Note: the PDK is modified. The flow below ran on IHP SG13G2 with a modified .lib file, in which the cells' delays, pin capacitances and power were randomly rescaled. The results are therefore not those of the original IHP SG13G2. The other PDK files (.lef, .gds, wire RC) are unchanged.

[src/rtl/fp_div_sqrt_arbiter.sv]
// Shares one FP div/sqrt unit between two issue ports: round-robin issue grant,
// an in-flight credit limit toward the unit, and owner-tagged writeback routing.
module fp_div_sqrt_arbiter #(
  parameter int ID_W         = 3,
  parameter int MAX_INFLIGHT = 12
) (
  input  logic            clk,
  input  logic            rst,
  input  logic [1:0]      req_valid,
  output logic [1:0]      req_ready,
  input  logic [1:0]      req_sqrt,
  input  logic [31:0]     req_rs1_0,
  input  logic [31:0]     req_rs1_1,
  input  logic [31:0]     req_rs2_0,
  input  logic [31:0]     req_rs2_1,
  input  logic [ID_W-1:0] req_id_0,
  input  logic [ID_W-1:0] req_id_1,
  output logic            unit_new_request,
  input  logic            unit_ready,
  output logic            unit_sqrt,
  output logic [31:0]     unit_rs1,
  output logic [31:0]     unit_rs2,
  output logic [ID_W:0]   unit_id,
  input  logic            unit_wb_done,
  input  logic [ID_W:0]   unit_wb_id,
  input  logic [31:0]     unit_wb_rd,
  output logic            unit_wb_ack,
  output logic [1:0]      wb_done,
  output logic [ID_W-1:0] wb_id,
  output logic [31:0]     wb_rd,
  input  logic [1:0]      wb_ack
);

  localparam logic [3:0] MAX_CNT = 4'(MAX_INFLIGHT);

  logic       last_grant_reg;
  logic [3:0] inflight_reg;
  logic [3:0] inflight_next;
  logic       any_valid;
  logic       both_valid;
  logic       grant;
  logic       can_issue;
  logic       owner;

  // A lone requester always wins; on a tie the one not served last time wins.
  always_comb begin
    any_valid  = |req_valid;
    both_valid = &req_valid;
    grant      = both_valid ? ~last_grant_reg : req_valid[1];
    can_issue  = unit_ready && (inflight_reg < MAX_CNT);
  end

  assign unit_new_request = can_issue && any_valid;

  // With no request, grant is 0, so the payload idles on requester 0.
  assign unit_sqrt = req_sqrt[grant];
  assign unit_rs1  = grant ? req_rs1_1 : req_rs1_0;
  assign unit_rs2  = grant ? req_rs2_1 : req_rs2_0;
  assign unit_id   = {grant, (grant ? req_id_1 : req_id_0)};

  assign owner       = unit_wb_id[ID_W];
  assign wb_id       = unit_wb_id[ID_W-1:0];
  assign wb_rd       = unit_wb_rd;
  assign unit_wb_ack = unit_wb_done && wb_ack[owner];

  generate
    for (genvar gi = 0; gi < 2; gi++) begin : g_port
      assign req_ready[gi] = can_issue && req_valid[gi] && (grant == 1'(gi));
      assign wb_done[gi]   = unit_wb_done && (owner == 1'(gi));
    end
  endgenerate

  // Simultaneous issue and acknowledge cancel; a credit freed at the limit is
  // only usable from the following cycle since can_issue looks at the register.
  always_comb begin
    inflight_next = inflight_reg;
    if (unit_new_request && !unit_wb_ack && (inflight_reg != MAX_CNT))
      inflight_next = inflight_reg + 4'd1;
    else if (unit_wb_ack && !unit_new_request && (inflight_reg != 4'd0))
      inflight_next = inflight_reg - 4'd1;
  end

  always_ff @(posedge clk) begin
    if (rst) begin
      last_grant_reg <= 1'b1;
      inflight_reg   <= 4'd0;
    end else begin
      if (unit_new_request)
        last_grant_reg <= grant;
      inflight_reg <= inflight_next;
    end
  end

endmodule

[config.mk]
export PLATFORM = ihp-sg13g2
export DESIGN_NAME = fp_div_sqrt_arbiter
export DESIGN_NICKNAME = d
export VERILOG_FILES = /design/src/rtl/fp_div_sqrt_arbiter.sv
export SDC_FILE = /design/constraint.sdc
export NUM_CORES = 1
export LEC_CHECK = 0
export BUFFER_PORTS_ARGS = -buffer_cell sg13g2_buf_1
export CAP_MARGIN = 20
export CORE_MARGIN = 20
export CORE_UTILIZATION = 25
export DETAILED_ROUTE_END_ITERATION = 12
export LIB_FILES = /design/modified/sg13g2_stdcell_typ_1p20V_25C.lib
export MAX_ROUTING_LAYER = Metal4
export PLACE_DENSITY = 0.83
export SYNTH_ARGS = -nofsm -noshare
export SYNTH_HDL_FRONTEND = slang
export SYNTH_SLANG_ARGS = --single-unit
[constraint.sdc]
create_clock -name clk -period 1.2 [get_ports clk]
set_clock_uncertainty 0.1 [all_clocks]
set_input_delay 0.06 -clock clk [delete_from_list [all_inputs] [get_ports clk]]
set_output_delay 0.06 -clock clk [all_outputs]
set_load 0.02 [all_outputs]
[ihp-sg13g2_excerpts/config.mk]
# From ihp-sg13g2/config.mk (excerpt)
# The design's config.mk overrides what is set with ?=.
export DONT_USE_CELLS += \
sg13g2_lgcp_1 \
sg13g2_sighold \
sg13g2_slgcp_1 \
sg13g2_dfrbp_2
export IO_PLACER_V ?= Metal2
export IO_PLACER_H ?= Metal3
export CORE_MARGIN ?= 17.5
export PLACE_DENSITY ?= 0.65
export MIN_ROUTING_LAYER    ?= Metal2
export MAX_ROUTING_LAYER    ?= Metal5
[ihp-sg13g2_excerpts/tech.lef]
# From ihp-sg13g2/lef/sg13g2_tech.lef (excerpt)
LAYER Metal2
  TYPE ROUTING ;
  DIRECTION VERTICAL ;
  PITCH 0.48 ;
  WIDTH 0.20 ;
END Metal2
LAYER Metal3
  TYPE ROUTING ;
  DIRECTION HORIZONTAL ;
  PITCH 0.42 ;
  WIDTH 0.20 ;
END Metal3
LAYER Metal4
  TYPE ROUTING ;
  DIRECTION VERTICAL ;
  PITCH 0.48 ;
  WIDTH 0.20 ;
END Metal4
LAYER Metal5
  TYPE ROUTING ;
  DIRECTION HORIZONTAL ;
  PITCH 0.42 ;
  WIDTH 0.20 ;
END Metal5
# From ihp-sg13g2/lef/sg13g2_stdcell.lef (excerpt)
SITE CoreSite
  CLASS CORE ;
  SIZE 0.48 BY 3.78 ;
END CoreSite
[ihp-sg13g2_excerpts/setRC.tcl]
# From ihp-sg13g2/setRC.tcl (excerpt)
# kohm/um and pF/um, for estimates until the routed wires are extracted.
set_layer_rc -layer Metal2 -resistance 2.53519E-03 -capacitance 1.69121E-04
set_layer_rc -layer Metal3 -resistance 1.54329E-03 -capacitance 1.82832E-04
set_layer_rc -layer Metal4 -resistance 6.31424E-04 -capacitance 1.66454E-04
set_layer_rc -layer Metal5 -resistance 6.84051E-04 -capacitance 8.57431E-05
set_wire_rc -signal -resistance 2.07259E-03 -capacitance 1.73072E-04
set_wire_rc -clock -resistance 2.48603E-03 -capacitance 1.44812E-04
[ihp-sg13g2_excerpts/modified/cells.lib]
/* modified .lib: these are not the original PDK's values */
/* Excerpt of the modified library that the flow read. It holds, for a selection of cell families,
   the type with the most instances after synthesis of the first run. It also covers part of the
   worst setup path after layout of the first run. Delay tables are given for some arcs of that
   path, cut to the rows and columns near its slews and loads. Where several tables fit an arc's
   edges, the slowest sets its delay; tables that set no delay on this path are left out. Further
   tables are examples, with their first few index points only. Everything else is left out. */
/* /design/modified/sg13g2_stdcell_typ_1p20V_25C.lib (modified) */
library (sg13g2_stdcell_typ_1p20V_25C) {
  delay_model : table_lookup;
  capacitive_load_unit (1,pf);
  leakage_power_unit : "1pW";
  time_unit : "1ns";
  voltage_unit : "1V";
  input_threshold_pct_fall : 50;
  input_threshold_pct_rise : 50;
  nom_voltage : 1.2;
  output_threshold_pct_fall : 50;
  output_threshold_pct_rise : 50;
  slew_lower_threshold_pct_fall : 20;
  slew_lower_threshold_pct_rise : 20;
  slew_upper_threshold_pct_fall : 80;
  slew_upper_threshold_pct_rise : 80;
  power_lut_template (POWER_7x7ds1) {
    variable_1 : input_transition_time;
    variable_2 : total_output_net_capacitance;
  }
  lu_table_template (TIMING_DELAY_7x7ds1) {
    variable_1 : input_net_transition;
    variable_2 : total_output_net_capacitance;
  }
  power_lut_template (passive_POWER_7x1ds1) {
    variable_1 : input_transition_time;
  }
  cell (sg13g2_a21oi_1) {
    area : 9.072;
    cell_leakage_power : 174.005;
    pin (Y) {
      direction : "output";
      function : "!((A1*A2)+B1)";
    }
    pin (A1) {
      direction : "input";
      capacitance : 0.00437018;
    }
    pin (A2) {
      direction : "input";
      capacitance : 0.00442176;
    }
    pin (B1) {
      direction : "input";
      capacitance : 0.00417352;
    }
  }
  cell (sg13g2_a21oi_2) {
    area : 14.5152;
    pin (Y) {
      direction : "output";
      function : "!((A1*A2)+B1)";
      timing () {
        related_pin : "A1";
        timing_sense : negative_unate;
        timing_type : combinational;
        cell_rise (TIMING_DELAY_7x7ds1) {
          index_1 ("0.0186, 0.0966");
          index_2 ("0.001, 0.0468");
          values ( \
            "0.0584842, 0.244572", \
            "0.0921981, 0.288923" \
          );
        }
      }
    }
    pin (A1) {
      direction : "input";
      capacitance : 0.00842891;
    }
    pin (A2) {
      direction : "input";
      capacitance : 0.00881641;
    }
    pin (B1) {
      direction : "input";
      capacitance : 0.00817816;
    }
  }
  cell (sg13g2_and2_1) {
    area : 9.072;
    cell_leakage_power : 133.482;
    pin (X) {
      direction : "output";
      function : "(A*B)";
      timing () {
        related_pin : "A";
        timing_sense : positive_unate;
        timing_type : combinational;
        cell_rise (TIMING_DELAY_7x7ds1) {
          index_1 ("0.0186, 0.0966");
          index_2 ("0.001, 0.0234");
          values ( \
            "0.0596677, 0.121574", \
            "0.0886385, 0.151421" \
          );
        }
      }
    }
    pin (A) {
      direction : "input";
      capacitance : 0.00282224;
    }
    pin (B) {
      direction : "input";
      capacitance : 0.00281509;
    }
  }
  cell (sg13g2_buf_1) {
    area : 7.2576;
    cell_leakage_power : 98.1821;
    pin (X) {
      direction : "output";
      function : "A";
      internal_power () {
        related_pin : "A";
        rise_power (POWER_7x7ds1) {
          index_1 ("0.0186, 0.0966");
          index_2 ("0.001, 0.0234, 0.039");
          values ( \
            "0.00611443, 0.00655313, 0.00654186", \
            "0.00582406, 0.00618365, 0.00626582" \
          );
        }
      }
    }
    pin (A) {
      direction : "input";
      capacitance : 0.0026029;
    }
  }
  cell (sg13g2_buf_16) {
    area : 45.36;
    pin (X) {
      direction : "output";
      function : "A";
      timing () {
        related_pin : "A";
        timing_sense : positive_unate;
        timing_type : combinational;
        cell_rise (TIMING_DELAY_7x7ds1) {
          index_1 ("0.0186, 0.0966");
          index_2 ("0.001, 0.3744, 0.624");
          values ( \
            "0.0542905, 0.126044, 0.168783", \
            "0.0908017, 0.163713, 0.206362" \
          );
        }
      }
    }
    pin (A) {
      direction : "input";
      capacitance : 0.0196074;
    }
  }
  cell (sg13g2_buf_2) {
    area : 9.072;
    pin (X) {
      direction : "output";
      function : "A";
      timing () {
        related_pin : "A";
        timing_sense : positive_unate;
        timing_type : combinational;
        cell_fall (TIMING_DELAY_7x7ds1) {
          index_1 ("0.0186, 0.0966");
          index_2 ("0.001, 0.0468, 0.078");
          values ( \
            "0.0592163, 0.118891, 0.152975", \
            "0.0944088, 0.155345, 0.189511" \
          );
        }
      }
    }
    pin (A) {
      direction : "input";
      capacitance : 0.00301215;
    }
  }
  cell (sg13g2_buf_8) {
    area : 23.5872;
    pin (X) {
      direction : "output";
      function : "A";
      timing () {
        related_pin : "A";
        timing_sense : positive_unate;
        timing_type : combinational;
        cell_rise (TIMING_DELAY_7x7ds1) {
          index_1 ("0.0186, 0.0966, 0.174, 0.3294");
          index_2 ("0.001, 0.1872");
          values ( \
            "0.0541943, 0.12485", \
            "0.0908681, 0.162664", \
            "0.114728, 0.188428", \
            "0.149229, 0.227258" \
          );
        }
      }
    }
    pin (A) {
      direction : "input";
      capacitance : 0.00985065;
    }
  }
  cell (sg13g2_dfrbpq_1) {
    area : 48.9888;
    cell_leakage_power : 770.879;
    pin (Q) {
      direction : "output";
      function : "IQ";
    }
    pin (CLK) {
      direction : "input";
      capacitance : 0.00373907;
      internal_power () {
        rise_power (passive_POWER_7x1ds1) {
          index_1 ("0.0186, 0.0966");
          values ( \
            "0.0144713, 0.0139653" \
          );
        }
      }
    }
    pin (D) {
      direction : "input";
      capacitance : 0.00191649;
    }
    pin (RESET_B) {
      direction : "input";
      capacitance : 0.00686699;
    }
    ff (IQ,IQN) {
      clear : "RESET_B'";
      clocked_on : "CLK";
      next_state : "D";
    }
  }
  cell (sg13g2_dfrbpq_2) {
    area : 50.8032;
    pin (Q) {
      direction : "output";
      function : "IQ";
      timing () {
        related_pin : "CLK";
        timing_sense : non_unate;
        timing_type : rising_edge;
        cell_fall (TIMING_DELAY_7x7ds1) {
          index_1 ("0.0186, 0.0966");
          index_2 ("0.001, 0.0468");
          values ( \
            "0.173468, 0.238336", \
            "0.212548, 0.277341" \
          );
        }
      }
    }
    pin (CLK) {
      direction : "input";
      capacitance : 0.00375173;
    }
    pin (D) {
      direction : "input";
      capacitance : 0.00192143;
    }
    pin (RESET_B) {
      direction : "input";
      capacitance : 0.00692647;
    }
    ff (IQ,IQN) {
      clear : "RESET_B'";
      clocked_on : "CLK";
      next_state : "D";
    }
  }
  cell (sg13g2_inv_1) {
    area : 5.4432;
    cell_leakage_power : 64.8933;
    pin (Y) {
      direction : "output";
      function : "!(A)";
      timing () {
        related_pin : "A";
        timing_sense : negative_unate;
        timing_type : combinational;
        cell_rise (TIMING_DELAY_7x7ds1) {
          index_1 ("0.0186, 0.0966, 0.174");
          index_2 ("0.001, 0.0234");
          values ( \
            "0.0240607, 0.0993294", \
            "0.0466051, 0.149033", \
            "0.0578674, 0.188405" \
          );
        }
      }
    }
    pin (A) {
      direction : "input";
      capacitance : 0.0041578;
    }
  }
  cell (sg13g2_mux2_1) {
    area : 18.144;
    cell_leakage_power : 379.362;
    pin (X) {
      direction : "output";
      function : "(!S*A0)+(S*A1)";
      timing () {
        related_pin : "S";
        timing_sense : negative_unate;
        timing_type : combinational;
        when : "(A0 * !A1)";
        cell_fall (TIMING_DELAY_7x7ds1) {
          index_1 ("0.0186, 0.0966");
          index_2 ("0.001, 0.0234");
          values ( \
            "0.189892, 0.280417", \
            "0.235629, 0.326056" \
          );
        }
      }
      internal_power () {
        related_pin : "S";
        rise_power (POWER_7x7ds1) {
          index_1 ("0.0186, 0.0966, 0.174");
          index_2 ("0.001, 0.0234, 0.039");
          values ( \
            "0.0168828, 0.0175907, 0.0176419", \
            "0.0167129, 0.0173849, 0.0174935", \
            "0.0166549, 0.0171952, 0.0173098" \
          );
        }
      }
    }
    pin (A0) {
      direction : "input";
      capacitance : 0.00342008;
    }
    pin (A1) {
      direction : "input";
      capacitance : 0.00354807;
    }
    pin (S) {
      direction : "input";
      capacitance : 0.00621188;
    }
  }
  cell (sg13g2_nand3_1) {
    area : 9.072;
    cell_leakage_power : 111.597;
    pin (Y) {
      direction : "output";
      function : "!(A*B*C)";
      timing () {
        related_pin : "A";
        timing_sense : negative_unate;
        timing_type : combinational;
        cell_rise (TIMING_DELAY_7x7ds1) {
          index_1 ("0.0186, 0.0966");
          index_2 ("0.001, 0.0234");
          values ( \
            "0.0245939, 0.0858117", \
            "0.0473224, 0.127073" \
          );
        }
      }
    }
    pin (A) {
      direction : "input";
      capacitance : 0.00287977;
    }
    pin (B) {
      direction : "input";
      capacitance : 0.00300949;
    }
    pin (C) {
      direction : "input";
      capacitance : 0.00297917;
    }
  }
  cell (sg13g2_nor2_1) {
    area : 7.2576;
    cell_leakage_power : 64.6803;
    pin (Y) {
      direction : "output";
      function : "!(A+B)";
      timing () {
        related_pin : "A";
        timing_sense : negative_unate;
        timing_type : combinational;
        cell_rise (TIMING_DELAY_7x7ds1) {
          index_1 ("0.0186, 0.0966, 0.174");
          index_2 ("0.001, 0.0234, 0.039");
          values ( \
            "0.0432063, 0.178105, 0.270577", \
            "0.0675789, 0.210161, 0.302945", \
            "0.080822, 0.238132, 0.332099" \
          );
        }
      }
    }
    pin (A) {
      direction : "input";
      capacitance : 0.00337515;
    }
    pin (B) {
      direction : "input";
      capacitance : 0.00324016;
    }
  }
  cell (sg13g2_o21ai_1) {
    area : 9.072;
    cell_leakage_power : 103.845;
    pin (Y) {
      direction : "output";
      function : "!((A1+A2)*B1)";
      timing () {
        related_pin : "A1";
        timing_sense : negative_unate;
        timing_type : combinational;
        cell_rise (TIMING_DELAY_7x7ds1) {
          index_1 ("0.0186, 0.0966, 0.174");
          index_2 ("0.001, 0.0234, 0.039");
          values ( \
            "0.0935781, 0.313078, 0.463378", \
            "0.133488, 0.358445, 0.509141", \
            "0.159438, 0.397271, 0.548519" \
          );
        }
      }
    }
    pin (A1) {
      direction : "input";
      capacitance : 0.00360756;
    }
    pin (A2) {
      direction : "input";
      capacitance : 0.00357444;
    }
    pin (B1) {
      direction : "input";
      capacitance : 0.0034343;
    }
  }
  cell (sg13g2_or3_2) {
    area : 14.5152;
    cell_leakage_power : 170.385;
    pin (X) {
      direction : "output";
      function : "(A+B+C)";
      timing () {
        related_pin : "A";
        timing_sense : positive_unate;
        timing_type : combinational;
        cell_rise (TIMING_DELAY_7x7ds1) {
          index_1 ("0.0186, 0.0966, 0.174");
          index_2 ("0.001, 0.0468");
          values ( \
            "0.0781921, 0.155532", \
            "0.124157, 0.202239", \
            "0.157089, 0.237301" \
          );
        }
      }
    }
    pin (A) {
      direction : "input";
      capacitance : 0.0029994;
    }
    pin (B) {
      direction : "input";
      capacitance : 0.00292499;
    }
    pin (C) {
      direction : "input";
      capacitance : 0.00278018;
    }
  }
  cell (sg13g2_tiehi) {
    area : 7.2576;
    cell_leakage_power : 49.3562;
    pin (L_HI) {
      direction : "output";
      function : "1";
    }
  }
  cell (sg13g2_xnor2_1) {
    area : 14.5152;
    cell_leakage_power : 188.924;
    pin (Y) {
      direction : "output";
      function : "!(A^B)";
      timing () {
        related_pin : "A";
        timing_sense : non_unate;
        timing_type : combinational;
        cell_rise (TIMING_DELAY_7x7ds1) {
          index_1 ("0.0186, 0.0966, 0.174");
          index_2 ("0.001, 0.0234, 0.039");
          values ( \
            "0.0766985, 0.262845, 0.389649", \
            "0.115532, 0.308202, 0.435519", \
            "0.139657, 0.347377, 0.475795" \
          );
        }
      }
    }
    pin (A) {
      direction : "input";
      capacitance : 0.00792672;
    }
    pin (B) {
      direction : "input";
      capacitance : 0.00717452;
    }
  }
}
# results with the modified .lib
Word-level counts from Yosys, hierarchy flattened
Cells that the tools add are included.

Logic and storage cells: 40. Output and inout bits: 110. Input port bits: 180. Register bits after elaboration: 5.

$add $sub $neg: 2. Multiplexer cells: 10. Order comparisons: 3. Reductions and logical operators: 19. Equal/unequal tests: 1. Bitwise logic cells: 3.

Operator list (count): 32-bit two-way mux (2); 1-bit logical AND (13); 4-bit two-way mux (2); 1-bit two-way mux (5); 4-bit by 1-bit adder with 4-bit output (second input constant) (1); 1-bit by 2-bit less-than comparator with 1-bit output (second input constant) (2); 4-bit less-than comparator (second input constant) (1); 4-bit != test (second input constant) (1); 4-bit nonzero test (1); 4-bit by 1-bit subtractor with 4-bit output (second input constant) (1); 3-bit two-way mux (1); 1-bit NOT (3); 1-bit zero test (2); 2-bit AND reduction (1); 2-bit nonzero test (1); 2-bit OR reduction (1).

Logic depth before layout (Yosys ltp)
Gate-level depths: netlist of the first run.

Depth in word-level cells: 8. Gate-level depth with buffers: 6. Depth with buffers taken out: 6.

Worst setup path after synthesis of the first run
OpenSTA, ideal clock, no wires.

Path kind: flip-flop to flip-flop. From: register inflight_reg[2]. To: register inflight_reg[1]. Required time: 0.965 ns. Data arrival time: 0.985 ns. Buffers on the path: 0. Period minus slack after synthesis: 1.220 ns. Library setup time: 0.135 ns. Setup slack: -0.020 ns. Stages on the path, launching flop included: 7. Path through: dfrbpq_1 > nand2_1 > nand3_1 > inv_2 > nor3_2 > or3_2 > a21oi_1.

Cells in the longest elaborated chain, start to end: 7. Elaborated cells between the ends (all ways): 12. Classes of those cells: 1 x order compare; 1 x eq/ne; 1 x mux; 9 x reduce/logical.

RTL lines: start: declaration (line 37) `logic [3:0] inflight_reg;`; start signal: assignment (line 90) `inflight_reg <= inflight_next;`; 4-bit less-than comparator * (line 50) `can_issue = unit_ready && (inflight_reg < MAX_CNT);`; 1-bit logical AND * (line 50); 1-bit logical AND * (line 53) `assign unit_new_request = can_issue && any_valid;`; named net unit_new_request (line 18) `output logic unit_new_request,`; 1-bit zero test (line 79) `else if (unit_wb_ack && !unit_new_request && (inflight_reg != 4'd0))`; 1-bit logical AND (2 in a row) (line 79); 2-bit nonzero test (no source line).

The timed path passes the listed nets; every way through them passes the cells marked *. A chain may end at the register's enable or synchronous reset.

Final worst setup path of the first run
From: register last_grant_reg. To: output unit_rs1[6].

Cells in the longest elaborated chain, start to end: 3.

RTL lines: start: declaration (line 36) `logic last_grant_reg;`; start signal: assignment (line 89) `last_grant_reg <= grant;`; 1-bit NOT (line 49) `grant = both_valid ? ~last_grant_reg : req_valid[1];`; 1-bit two-way mux (line 49); 32-bit two-way mux (line 57) `assign unit_rs1 = grant ? req_rs1_1 : req_rs1_0;`; end: declaration (line 21) `output logic [31:0] unit_rs1,`.

Every way passes these cells.

Use of the excerpt's cells after synthesis of the first run
Instances and area: mux2_1 (count 70, total area 1270.1 um^2); buf_1 (count 37, total area 268.5 um^2); buf_2 (count 7, total area 63.5 um^2); dfrbpq_1 (count 5, total area 244.9 um^2); a21oi_1 (count 5, total area 45.4 um^2); nand3_1 (count 5, total area 45.4 um^2); nor2_1 (count 5, total area 36.3 um^2); inv_1 (count 5, total area 27.2 um^2); and2_1 (count 3, total area 27.2 um^2); or3_2 (count 1, total area 14.5 um^2); xnor2_1 (count 1, total area 14.5 um^2); o21ai_1 (count 1, total area 9.1 um^2); tiehi (count 1, total area 7.3 um^2); types not in the excerpt (12) (count 16, total area 172.3 um^2); total (count 162, total area 2246.2 um^2).

Cell delays on the worst setup path of the routed design of the first run
Extracted parasitics: loads include the wires, and delays are computed at the effective capacitance, not at the whole load.

Path kind: flip-flop to output port. Clock arrival at the launching flip-flop: 0.1583 ns.

Arcs: dfrbpq_2 (timing arc CLK->Q, edge in and out rise->fall, wire delay to the input 0.0000 ns, input slew 0.0336 ns, load capacitance 0.0140 pF, arc delay 0.1993 ns, arrival at the output 0.3576 ns); a21oi_2 (timing arc A1->Y, edge in and out fall->rise, wire delay to the input 0.0002 ns, input slew 0.0359 ns, load capacitance 0.0153 pF, arc delay 0.1248 ns, arrival at the output 0.4825 ns); buf_8 (timing arc A->X, edge in and out rise->rise, wire delay to the input 0.0002 ns, input slew 0.1214 ns, load capacitance 0.0613 pF, arc delay 0.1214 ns, arrival at the output 0.6040 ns); buf_16 (timing arc A->X, edge in and out rise->rise, wire delay to the input 0.0014 ns, input slew 0.0444 ns, load capacitance 0.1029 pF, arc delay 0.0852 ns, arrival at the output 0.6906 ns); buf_16 (timing arc A->X, edge in and out rise->rise, wire delay to the input 0.0018 ns, input slew 0.0378 ns, load capacitance 0.0628 pF, arc delay 0.0749 ns, arrival at the output 0.7672 ns); mux2_1 (timing arc S->X, edge in and out rise->fall, wire delay to the input 0.0002 ns, input slew 0.0285 ns, load capacitance 0.0096 pF, arc delay 0.2303 ns, arrival at the output 0.9977 ns); buf_2 (timing arc A->X, edge in and out fall->fall, wire delay to the input 0.0002 ns, input slew 0.0720 ns, load capacitance 0.0272 pF, arc delay 0.1175 ns, arrival at the output 1.1154 ns).

Data arrival time: 1.1160 ns. Required time: 1.0400 ns. Setup slack: -0.0760 ns.

# results with the modified .lib
==> impl_metrics.env, run 1 <==
export IMPL_status="finished, violations left"
export IMPL_power_mw=1.438
export IMPL_final_util_pct=52.79
export IMPL_end_kind="primary output"
export IMPL_antenna_cells=0
export IMPL_nNetsFinal=563
export IMPL_netlist_area_um2=2246
export IMPL_synth_compound_area_share_pct=4.199
export IMPL_synthSimpleGateAreaFrac_pct=11.07
export IMPL_cts_root_buf="buf_4"
export IMPL_vias=1917
export IMPL_p_clk_share_pct=11.0
export IMPL_required_ps=1040
export IMPL_drt_first_pass_iters=4
export IMPL_synth_comb_area_leader="multiplexers"
export IMPL_die_area_um2=18170
export IMPL_drtAntennaViolNets=0
export IMPL_regToRegEndpoint="inflight_reg[0]$_SDFFE_PP0P_"
export IMPL_path_class="flip-flop to primary output"
export IMPL_portBuffers=219
export IMPL_die_x_um=134.8
export IMPL_yosysMostFrequentCell="mux2_1"
export IMPL_critPathMaxFanout=8
export IMPL_insertion_delay_ps=160
export IMPL_yosysTopAreaCell="mux2_1"
export IMPL_synth_xor_area_share_pct=0.6462
export IMPL_cts_htree_levels=1
export IMPL_powerDensity_nw_per_um2=317.5
export IMPL_p_comb_share_pct=67.4
export IMPL_drc=0
export IMPL_grt_pass1_wl_um=15760
export IMPL_routed_via_density=5.018
export IMPL_core_um2=8578
export IMPL_yosys_most_used_dff="dfrbpq_1"
export IMPL_use_metal3_pct=14.28
export IMPL_grt_max_degree=9
export IMPL_synth_top_area_share_pct=56.54
export IMPL_clk_pin_slew_ps=30
export IMPL_drt_iter0_markers=81
export IMPL_min_path_type="input pin to primary output"
export IMPL_p_sw_mw=0.4364
export IMPL_ys_seq_area_share_pct=10.90
export IMPL_hold_viol_final=0
export IMPL_busiest_layer="Metal2"
export IMPL_whs_path_depth=0
export IMPL_setup_slack_ps=-75.98
export IMPL_r2r_start="inflight_reg[3]$_SDFFE_PP0P_"
export IMPL_worst_slew_pin_slew_ps=200.0
export IMPL_detail_route_wirelength_um=12470
export IMPL_use_metal4_pct=0.1054
export IMPL_ys_top_cells_by_count="70 x mux2_1, 37 x buf_1, 7 x buf_2"
export IMPL_hold_buffers=0
export IMPL_yosysWarnings=1
export IMPL_tap_cells=0
export IMPL_grt_setup_unrepaired="yes"
export IMPL_violations="setup timing"
export IMPL_largest_reg_flops=4
export IMPL_reg2regPathDepth=6
export IMPL_intPower_mw=1.001
export IMPL_cap_violations=0
export IMPL_grtUsagemetal2_pct=18.97
export IMPL_fmax_mhz=783.7
export IMPL_dp_hpwl_um=10740
export IMPL_drive_gt1_share_pct=28.01
export IMPL_cts_sinks=5
export IMPL_rows=24
export IMPL_start_util_pct=26.18
export IMPL_ios=290
export IMPL_hp_start="unit_wb_rd[11]"
export IMPL_ys_types=25
export IMPL_switching_share_pct=30.35
export IMPL_whs_ps=20.02
export IMPL_syn_to_final_growth_pct=101.6
export IMPL_leakage_nw=265.1
export IMPL_grt_pass1_vias=1936
export IMPL_ir_worst_vdd_uv=3670
export IMPL_overflow=0
export IMPL_finalSetupViolCount=67
export IMPL_cts_buffers=3
export IMPL_cp_arrival_ps=1120
export IMPL_wire_per_inst_um=32.65
export IMPL_cts_tree="done"
export IMPL_routabilityCongestion=0.7759
export IMPL_hold_path_endpoint="wb_rd[11]"
export IMPL_slew_headroom_pct=92.02
export IMPL_ctsLongestPathBuffers=2
export IMPL_synth_seq_cells=5
export IMPL_die_height_um=134.8
export IMPL_synth_mux_area_share_pct=56.54
export IMPL_fin_crit_ps=1276
export IMPL_reg2reg_slack_ps=70
export IMPL_yosys_top_cells_area="mux2_1 57%, buf_1 12%, dfrbpq_1 11%"
export IMPL_slew_violations=0
export IMPL_synth_area_per_cell_um2=13.87
export IMPL_grt_usage_pct=11.43
export IMPL_cp_start_kind="flip-flop"
export IMPL_drv_fanout=0
export IMPL_period_share_pct=106.3
export IMPL_antenna_found_initial=0
export IMPL_syn_inst=162
export IMPL_pwr_share_seq_pct=21.6
==> worst max path at each step <==
stage                                      start                      endpoint  slack (ps)  depth (start not counted)
global route         last_grant_reg$_SDFFE_PP1P_                  unit_rs1[28]        -140                          6
floorplan           inflight_reg[2]$_SDFFE_PP0P_  inflight_reg[1]$_SDFFE_PP0P_           6                          6
global placement     last_grant_reg$_SDFFE_PP1P_                  unit_rs2[10]          10                          5
finish               last_grant_reg$_SDFFE_PP1P_                   unit_rs1[6]         -80                          6
CTS                  last_grant_reg$_SDFFE_PP1P_                  unit_rs1[27]         -90                          6
detailed placement   last_grant_reg$_SDFFE_PP1P_                  unit_rs1[18]         -30                          6
==> area by class of cell <==
class                           count  area [um^2]
Clock buffer                        3        43.55
Inverter                            6        34.47
Timing Repair Buffer              256         2522
Sequential cell                     5        250.4
Clock inverter                      1        5.443
Tie cell                            5        36.29
Fill cell                         503         4050
Multi-Input combinational cell    106         1637
==> critical path, cell delays in order, from the launching register on <==
cell,delay [ps]
dfrbpq_2,200
a21oi_2,120
buf_8,120
buf_16,90
buf_16,70
mux2_1,230
buf_2,120
==> placed cells by master (no fill, tap or decap), types with 4 or more instances in the layout <==
cell type / instances
buf_1: 162
buf_2: 75
mux2_1: 70
buf_16: 10
buf_8: 9
inv_1: 6
nand3_1: 5
nor2_1: 5
tiehi: 5
a21oi_1: 4
==> metal layers <==
layer	vias to the layer above	wire length, um
Metal5	-	0
Metal4	0	107
Metal3	28	6138
Metal2	914	6228
Metal1	975	-
==> kinds of logic (layout without fill, tap and decap cells) <==
kind of cell	count (synthesis)	count (layout)
mux	70	70
buf+inv	50	266
flops	5	5
xor+xnor	1	1
other cells	1	5
simple gates	26	26
compound gates	9	9
==> through the flow <==
step	cell area, um^2	setup TNS (ps)	worst slack [ps]	std cells
floorplan	2283	0	6.044	166
global placement	3850	0	13.12	363
detailed placement	3850	-421.5	-34.37	363
CTS	4282	-2751	-91.68	375
global route	4529	-6476	-135.2	382
finish	4529	-2840	-75.98	382
==> power groups by stage <==
stage	combinational [mW]	sequential [mW]	clock (mW)
finish	0.969	0.311	0.158
global route	1.01	0.311	0.173
CTS	0.902	0.310	0.161
detailed placement	0.797	0.312	0
global placement	0.784	0.311	0
floorplan	0.544	0.311	0
==> what timing repair did <==
item,in CTS,in global routing
gates resized for setup,78,31
pin swaps,1,3
setup buffers,8,9
endpoints found under the setup margin,69,70
No activity file was read; power rests on OpenSTA's default activity.
==> run 2, diff against run 1 <==
--- a/config.mk
+++ b/config.mk
@@ -13,6 +13,8 @@
 export LIB_FILES = /design/modified/sg13g2_stdcell_typ_1p20V_25C.lib
 export MAX_ROUTING_LAYER = Metal4
 export PLACE_DENSITY = 0.83
+export SLEW_MARGIN = 20
 export SYNTH_ARGS = -nofsm -noshare
 export SYNTH_HDL_FRONTEND = slang
 export SYNTH_SLANG_ARGS = --single-unit
+export TNS_END_PERCENT = 20
# results with the modified .lib
==> run 2 against run 1 <==
The run still ends with setup timing unresolved; critical path type unchanged; combinational power decreased by 5.1%; largest power group unchanged; largest cell class unchanged; critical endpoint is now unit_rs2[4]; first-iteration DRC count unchanged; final area shrank 4.3%.
==> impl_metrics.env, run 2 (synthesis results as in run 1) <==
export IMPL_status="finished, violations left"
export IMPL_violations="setup timing"
export IMPL_wire_per_inst_um=32.35
export IMPL_cts_htree_levels=1
export IMPL_drt_iter0_markers=81
export IMPL_antenna_found_initial=0
export IMPL_grt_usage_pct=11.30
export IMPL_routabilityCongestion=0.7759
export IMPL_vias=1880
export IMPL_drive_gt1_share_pct=26.79
export IMPL_cap_violations=0
export IMPL_core_um2=8578
export IMPL_overflow=0
export IMPL_critPathMaxFanout=8
export IMPL_cts_root_buf="buf_4"
export IMPL_routed_via_density=4.987
export IMPL_drtAntennaViolNets=0
export IMPL_slew_violations=0
export IMPL_ios=290
export IMPL_max_stage_delay_ps=220
export IMPL_clk_pin_slew_ps=30
export IMPL_nNetsFinal=558
export IMPL_dp_hpwl_um=10740
export IMPL_min_path_type="input pin to primary output"
export IMPL_cts_tree="done"
export IMPL_setup_tns_ps=-2306
export IMPL_syn_to_final_growth_pct=92.97
export IMPL_antenna_cells=0
export IMPL_drc=0
export IMPL_detail_route_wirelength_um=12200
export IMPL_leakage_nw=271.0
export IMPL_die_area_um2=18170
export IMPL_worst_slew_pin_slew_ps=200.0
export IMPL_slew_headroom_pct=92.02
export IMPL_crit_buf_inv=4
export IMPL_end_kind="primary output"
export IMPL_ir_worst_vdd_uv=5753
export IMPL_cts_buffers=3
export IMPL_drt_first_pass_iters=4
export IMPL_powerDensity_nw_per_um2=320.4
export IMPL_setup_slack_ps=-74.43
export IMPL_cpMostUsedCell="buf_2"
export IMPL_grt_pass1_wl_um=15640
export IMPL_whs_ps=20.02
export IMPL_final_common_cell="buf_1"
export IMPL_path_class="flip-flop to primary output"
export IMPL_drv_fanout=0
export IMPL_tap_cells=0
export IMPL_grt_setup_unrepaired="yes"
export IMPL_cp_arrival_ps=1110
export IMPL_power_mw=1.389
export IMPL_period_share_pct=106.2
export IMPL_ctsLongestPathBuffers=2
export IMPL_cpLargestDelayFamily="buffers and inverters"
export IMPL_cts_sinks=5
export IMPL_grt_max_degree=9
export IMPL_hold_viol_final=0
export IMPL_finalSetupViolCount=47
export IMPL_layout_common_cells="163 x buf_1, 74 x buf_2, 70 x mux2_1, 7 x buf_16"
export IMPL_rows=24
export IMPL_fin_crit_ps=1274
export IMPL_hold_buffers=0
export IMPL_critPathSlowestCell="mux2_1"
export IMPL_crit_chain="a21oi_2 -> buf_2 -> buf_8 -> buf_16 -> mux2_1 -> buf_2"
export IMPL_portBuffers=219
export IMPL_die_height_um=134.8
export IMPL_fmax_mhz=784.7
export IMPL_required_ps=1040
export IMPL_cp_start_kind="flip-flop"
export IMPL_grt_pass1_vias=1927
export IMPL_start_util_pct=26.18
export IMPL_die_x_um=134.8
export IMPL_insertion_delay_ps=160
export IMPL_largest_reg_flops=4
run 2: what timing repair did:
action	in CTS	in global routing
pin swaps	1	3
gates resized for setup	77	15
endpoints found under the setup margin	69	70
gates cloned	0	0
setup buffers	8	2
run 2: through the flow:
| stage | util [%] | setup slack [ps] | instance area (um^2) | std cells |
|---|---|---|---|---|
| floorplan | - | 6.044 | 2283 | 166 |
| global placement | 44.88 | 13.12 | 3850 | 363 |
| detailed placement | 44.88 | -34.37 | 3850 | 363 |
| CTS | 49.49 | -91.68 | 4246 | 375 |
| global route | 50.53 | -135.2 | 4335 | 377 |
| finish | 50.53 | -74.43 | 4335 | 377 |
run 2: worst paths after layout:
kind | start | to | slack, ps | cells after the start
setup reg to reg | inflight_reg[3]$_SDFFE_PP0P_ | inflight_reg[0]$_SDFFE_PP0P_ | 70 | 6
hold / removal | unit_wb_rd[11] | wb_rd[11] | 20 | 0
setup / recovery | last_grant_reg$_SDFFE_PP1P_ | unit_rs2[4] | -70 | 6
hold reg to reg | inflight_reg[3]$_SDFFE_PP0P_ | inflight_reg[3]$_SDFFE_PP0P_ | 260 | 2
run 2: layout make-up:
cell class	count	area, um^2
clock inverter	1	5.443
fill	514	4244
timing repair buffer	251	2328
multi-input combinational	106	1637
inverter	6	34.47
sequential	5	250.4
clock buffer	3	43.55
tie	5	36.29
run 2: worst register-to-register path, stage by stage (launching register included):
cell and delay, ps:
dfrbpq_2 210, nand2_2 40, nand3_1 130, buf_2 130, xnor2_1 140, a21oi_1 120
nor2b_1 120
run 2: power by group:
group          switching, mW  internal, mW  total, mW
registers            0.00551         0.305      0.311
logic                  0.363         0.557      0.920
clock network         0.0570         0.101      0.158
run 2: routing by layer:
metal / up-vias / wire length [um] / GRT usage (%)
Metal1: 964 / - / -
Metal4: 0 / 69 / 0.1054
Metal5: - / 0 / -
Metal2: 896 / 6037 / 18.60
Metal3: 20 / 6089 / 14.22
==> run 3, diff against run 2 <==
--- a/config.mk
+++ b/config.mk
@@ -8,11 +8,11 @@
 export BUFFER_PORTS_ARGS = -buffer_cell sg13g2_buf_1
 export CAP_MARGIN = 20
 export CORE_MARGIN = 20
-export CORE_UTILIZATION = 25
+export CORE_UTILIZATION = 30
 export DETAILED_ROUTE_END_ITERATION = 12
 export LIB_FILES = /design/modified/sg13g2_stdcell_typ_1p20V_25C.lib
 export MAX_ROUTING_LAYER = Metal4
-export PLACE_DENSITY = 0.83
+export PLACE_DENSITY = 0.93
 export SLEW_MARGIN = 20
 export SYNTH_ARGS = -nofsm -noshare
 export SYNTH_HDL_FRONTEND = slang
==> constraint.sdc (replaced) <==
create_clock -name clk -period 1.6 [get_ports clk]
set_clock_uncertainty 0.1 [all_clocks]
set_input_delay 0.08 -clock clk [delete_from_list [all_inputs] [get_ports clk]]
set_output_delay 0.08 -clock clk [all_outputs]
set_load 0.02 [all_outputs]
# results with the modified .lib
==> run 3 against run 2 <==
The run now ends clean; die area shrank 12%; combinational power shrank 38%; sequential power shrank 25%; worst hold slack gained 33 ps; global-route usage grew 1.2 points; sequential share of layout area grew 0.84 points; total power shrank 34%; critical endpoint is now unit_rs1[17]; largest power group unchanged.
==> impl_metrics.env, run 3 (synthesis results as in run 1) <==
export IMPL_status="finished clean"
export IMPL_grt_pass1_vias=1824
export IMPL_cp_start_kind="flip-flop"
export IMPL_critPathMaxFanout=8
export IMPL_cts_buffers=3
export IMPL_cts_root_buf="buf_4"
export IMPL_powerDensity_nw_per_um2=248.2
export IMPL_grt_max_degree=9
export IMPL_end_kind="primary output"
export IMPL_fin_cells=357
export IMPL_reg2reg_slack_ps=310
export IMPL_die_x_um=126.5
export IMPL_drv_fanout=0
export IMPL_nNetsFinal=538
export IMPL_cts_htree_levels=1
export IMPL_setup_slack_ps=115.1
export IMPL_max_stage_delay_ps=310
export IMPL_dp_hpwl_um=10560
export IMPL_grt_usage_pct=12.45
export IMPL_cap_violations=0
export IMPL_critPathSlowestCell="mux2_1"
export IMPL_cts_resized=0
export IMPL_core_um2=7145
export IMPL_drt_first_pass_iters=4
export IMPL_wire_per_inst_um=31.43
export IMPL_path_class="flip-flop to primary output"
export IMPL_drc=0
export IMPL_antenna_found_initial=0
export IMPL_cts_setup_buffers=0
export IMPL_tap_cells=0
export IMPL_cp_arrival_ps=1300
export IMPL_period_share_pct=92.81
export IMPL_fin_crit_ps=1485
export IMPL_vias=1755
export IMPL_finalSetupViolCount=0
export IMPL_slew_headroom_pct=90.13
export IMPL_drive_gt1_share_pct=4.202
export IMPL_detail_route_wirelength_um=11220
export IMPL_final_common_cell="buf_1"
export IMPL_required_ps=1420
export IMPL_overflow=0
export IMPL_ios=290
export IMPL_setup_tns_ps=0
export IMPL_portBuffers=219
export IMPL_clk_pin_slew_ps=30
export IMPL_slew_violations=0
export IMPL_grt_setup_unrepaired="no"
export IMPL_die_area_um2=16010
export IMPL_rows=22
export IMPL_syn_to_final_growth_pct=64.70
export IMPL_routed_via_density=4.916
export IMPL_leakage_nw=214.2
export IMPL_largest_reg_flops=4
export IMPL_worst_slew_pin_slew_ps=247.4
export IMPL_antenna_cells=0
export IMPL_routabilityCongestion=0.8201
export IMPL_cts_tree="done"
export IMPL_ctsLongestPathBuffers=2
export IMPL_drt_iter0_markers=124
export IMPL_crit_chain="a21oi_2 -> buf_8 -> buf_1 -> mux2_1 -> buf_1"
export IMPL_start_util_pct=31.44
export IMPL_insertion_delay_ps=160
export IMPL_layout_common_cells="225 x buf_1, 70 x mux2_1, 6 x inv_1"
export IMPL_placed_cells=353
export IMPL_dpl_worst_slack_ps=197.3
export IMPL_drtAntennaViolNets=0
export IMPL_fmax_mhz=673.4
export IMPL_min_path_type="input pin to flip-flop"
export IMPL_grt_pass1_wl_um=15260
export IMPL_hold_buffers=0
export IMPL_crit_buf_inv=3
export IMPL_cts_sinks=5
export IMPL_cpMostUsedCell="buf_1"
export IMPL_die_height_um=126.5
export IMPL_hold_viol_final=0
export IMPL_ir_worst_vdd_uv=2860
export IMPL_cpLargestDelayFamily="buffers and inverters"
[run 3: path summary, 6_finish.rpt]
kind,startpoint,cells past startpoint,end
setup / recovery,last_grant_reg$_SDFFE_PP1P_,5,unit_rs1[17]
hold / removal,rst,2,inflight_reg[1]$_SDFFE_PP0P_
setup reg to reg,inflight_reg[2]$_SDFFE_PP0P_,6,inflight_reg[1]$_SDFFE_PP0P_
hold reg to reg,inflight_reg[3]$_SDFFE_PP0P_,2,inflight_reg[3]$_SDFFE_PP0P_
[run 3: report_power, final]
group | total (mW) | switching (mW) | internal (mW)
logic | 0.567 | 0.251 | 0.315
clock network | 0.120 | 0.0437 | 0.0759
registers | 0.232 | 0.00422 | 0.228
total | 0.918 | 0.299 | 0.619
[run 3: layout make-up]
type | instances | area, um^2
clock buffers | 3 | 43.55
clock inverters | 1 | 5.443
fillers | 441 | 3446
inverters | 6 | 34.47
multi-input cells | 106 | 1633
flip-flops and latches | 5 | 244.9
tie cells | 5 | 36.29
repair buffers | 231 | 1702
[run 3: per-layer routing]
layer | track usage [%] | routed length [um] | share of wire, %
Metal2 | 21.77 | 5688 | 51
Metal3 | 14.74 | 5484 | 49
Metal4 | 0.05981 | 47 | 0.42
Metal5 | - | 0 | 0
[run 3: metrics by stage]
stage / area (um^2) / total power [mW] / utilization, % / hold WS [ps]
6_report: 3700 / 0.9181 / 51.78 / 53.10
5_1_grt: 3700 / 0.9596 / 51.78 / 60.15
4_1_cts: 3694 / 0.9216 / 51.70 / 50.38
3_5_place_dp: 3645 / 0.8003 / 51.02 / 60.08
3_3_place_gp: 3645 / 0.7854 / 51.02 / 60.08
2_1_floorplan: 2275 / 0.6408 / - / 43.82
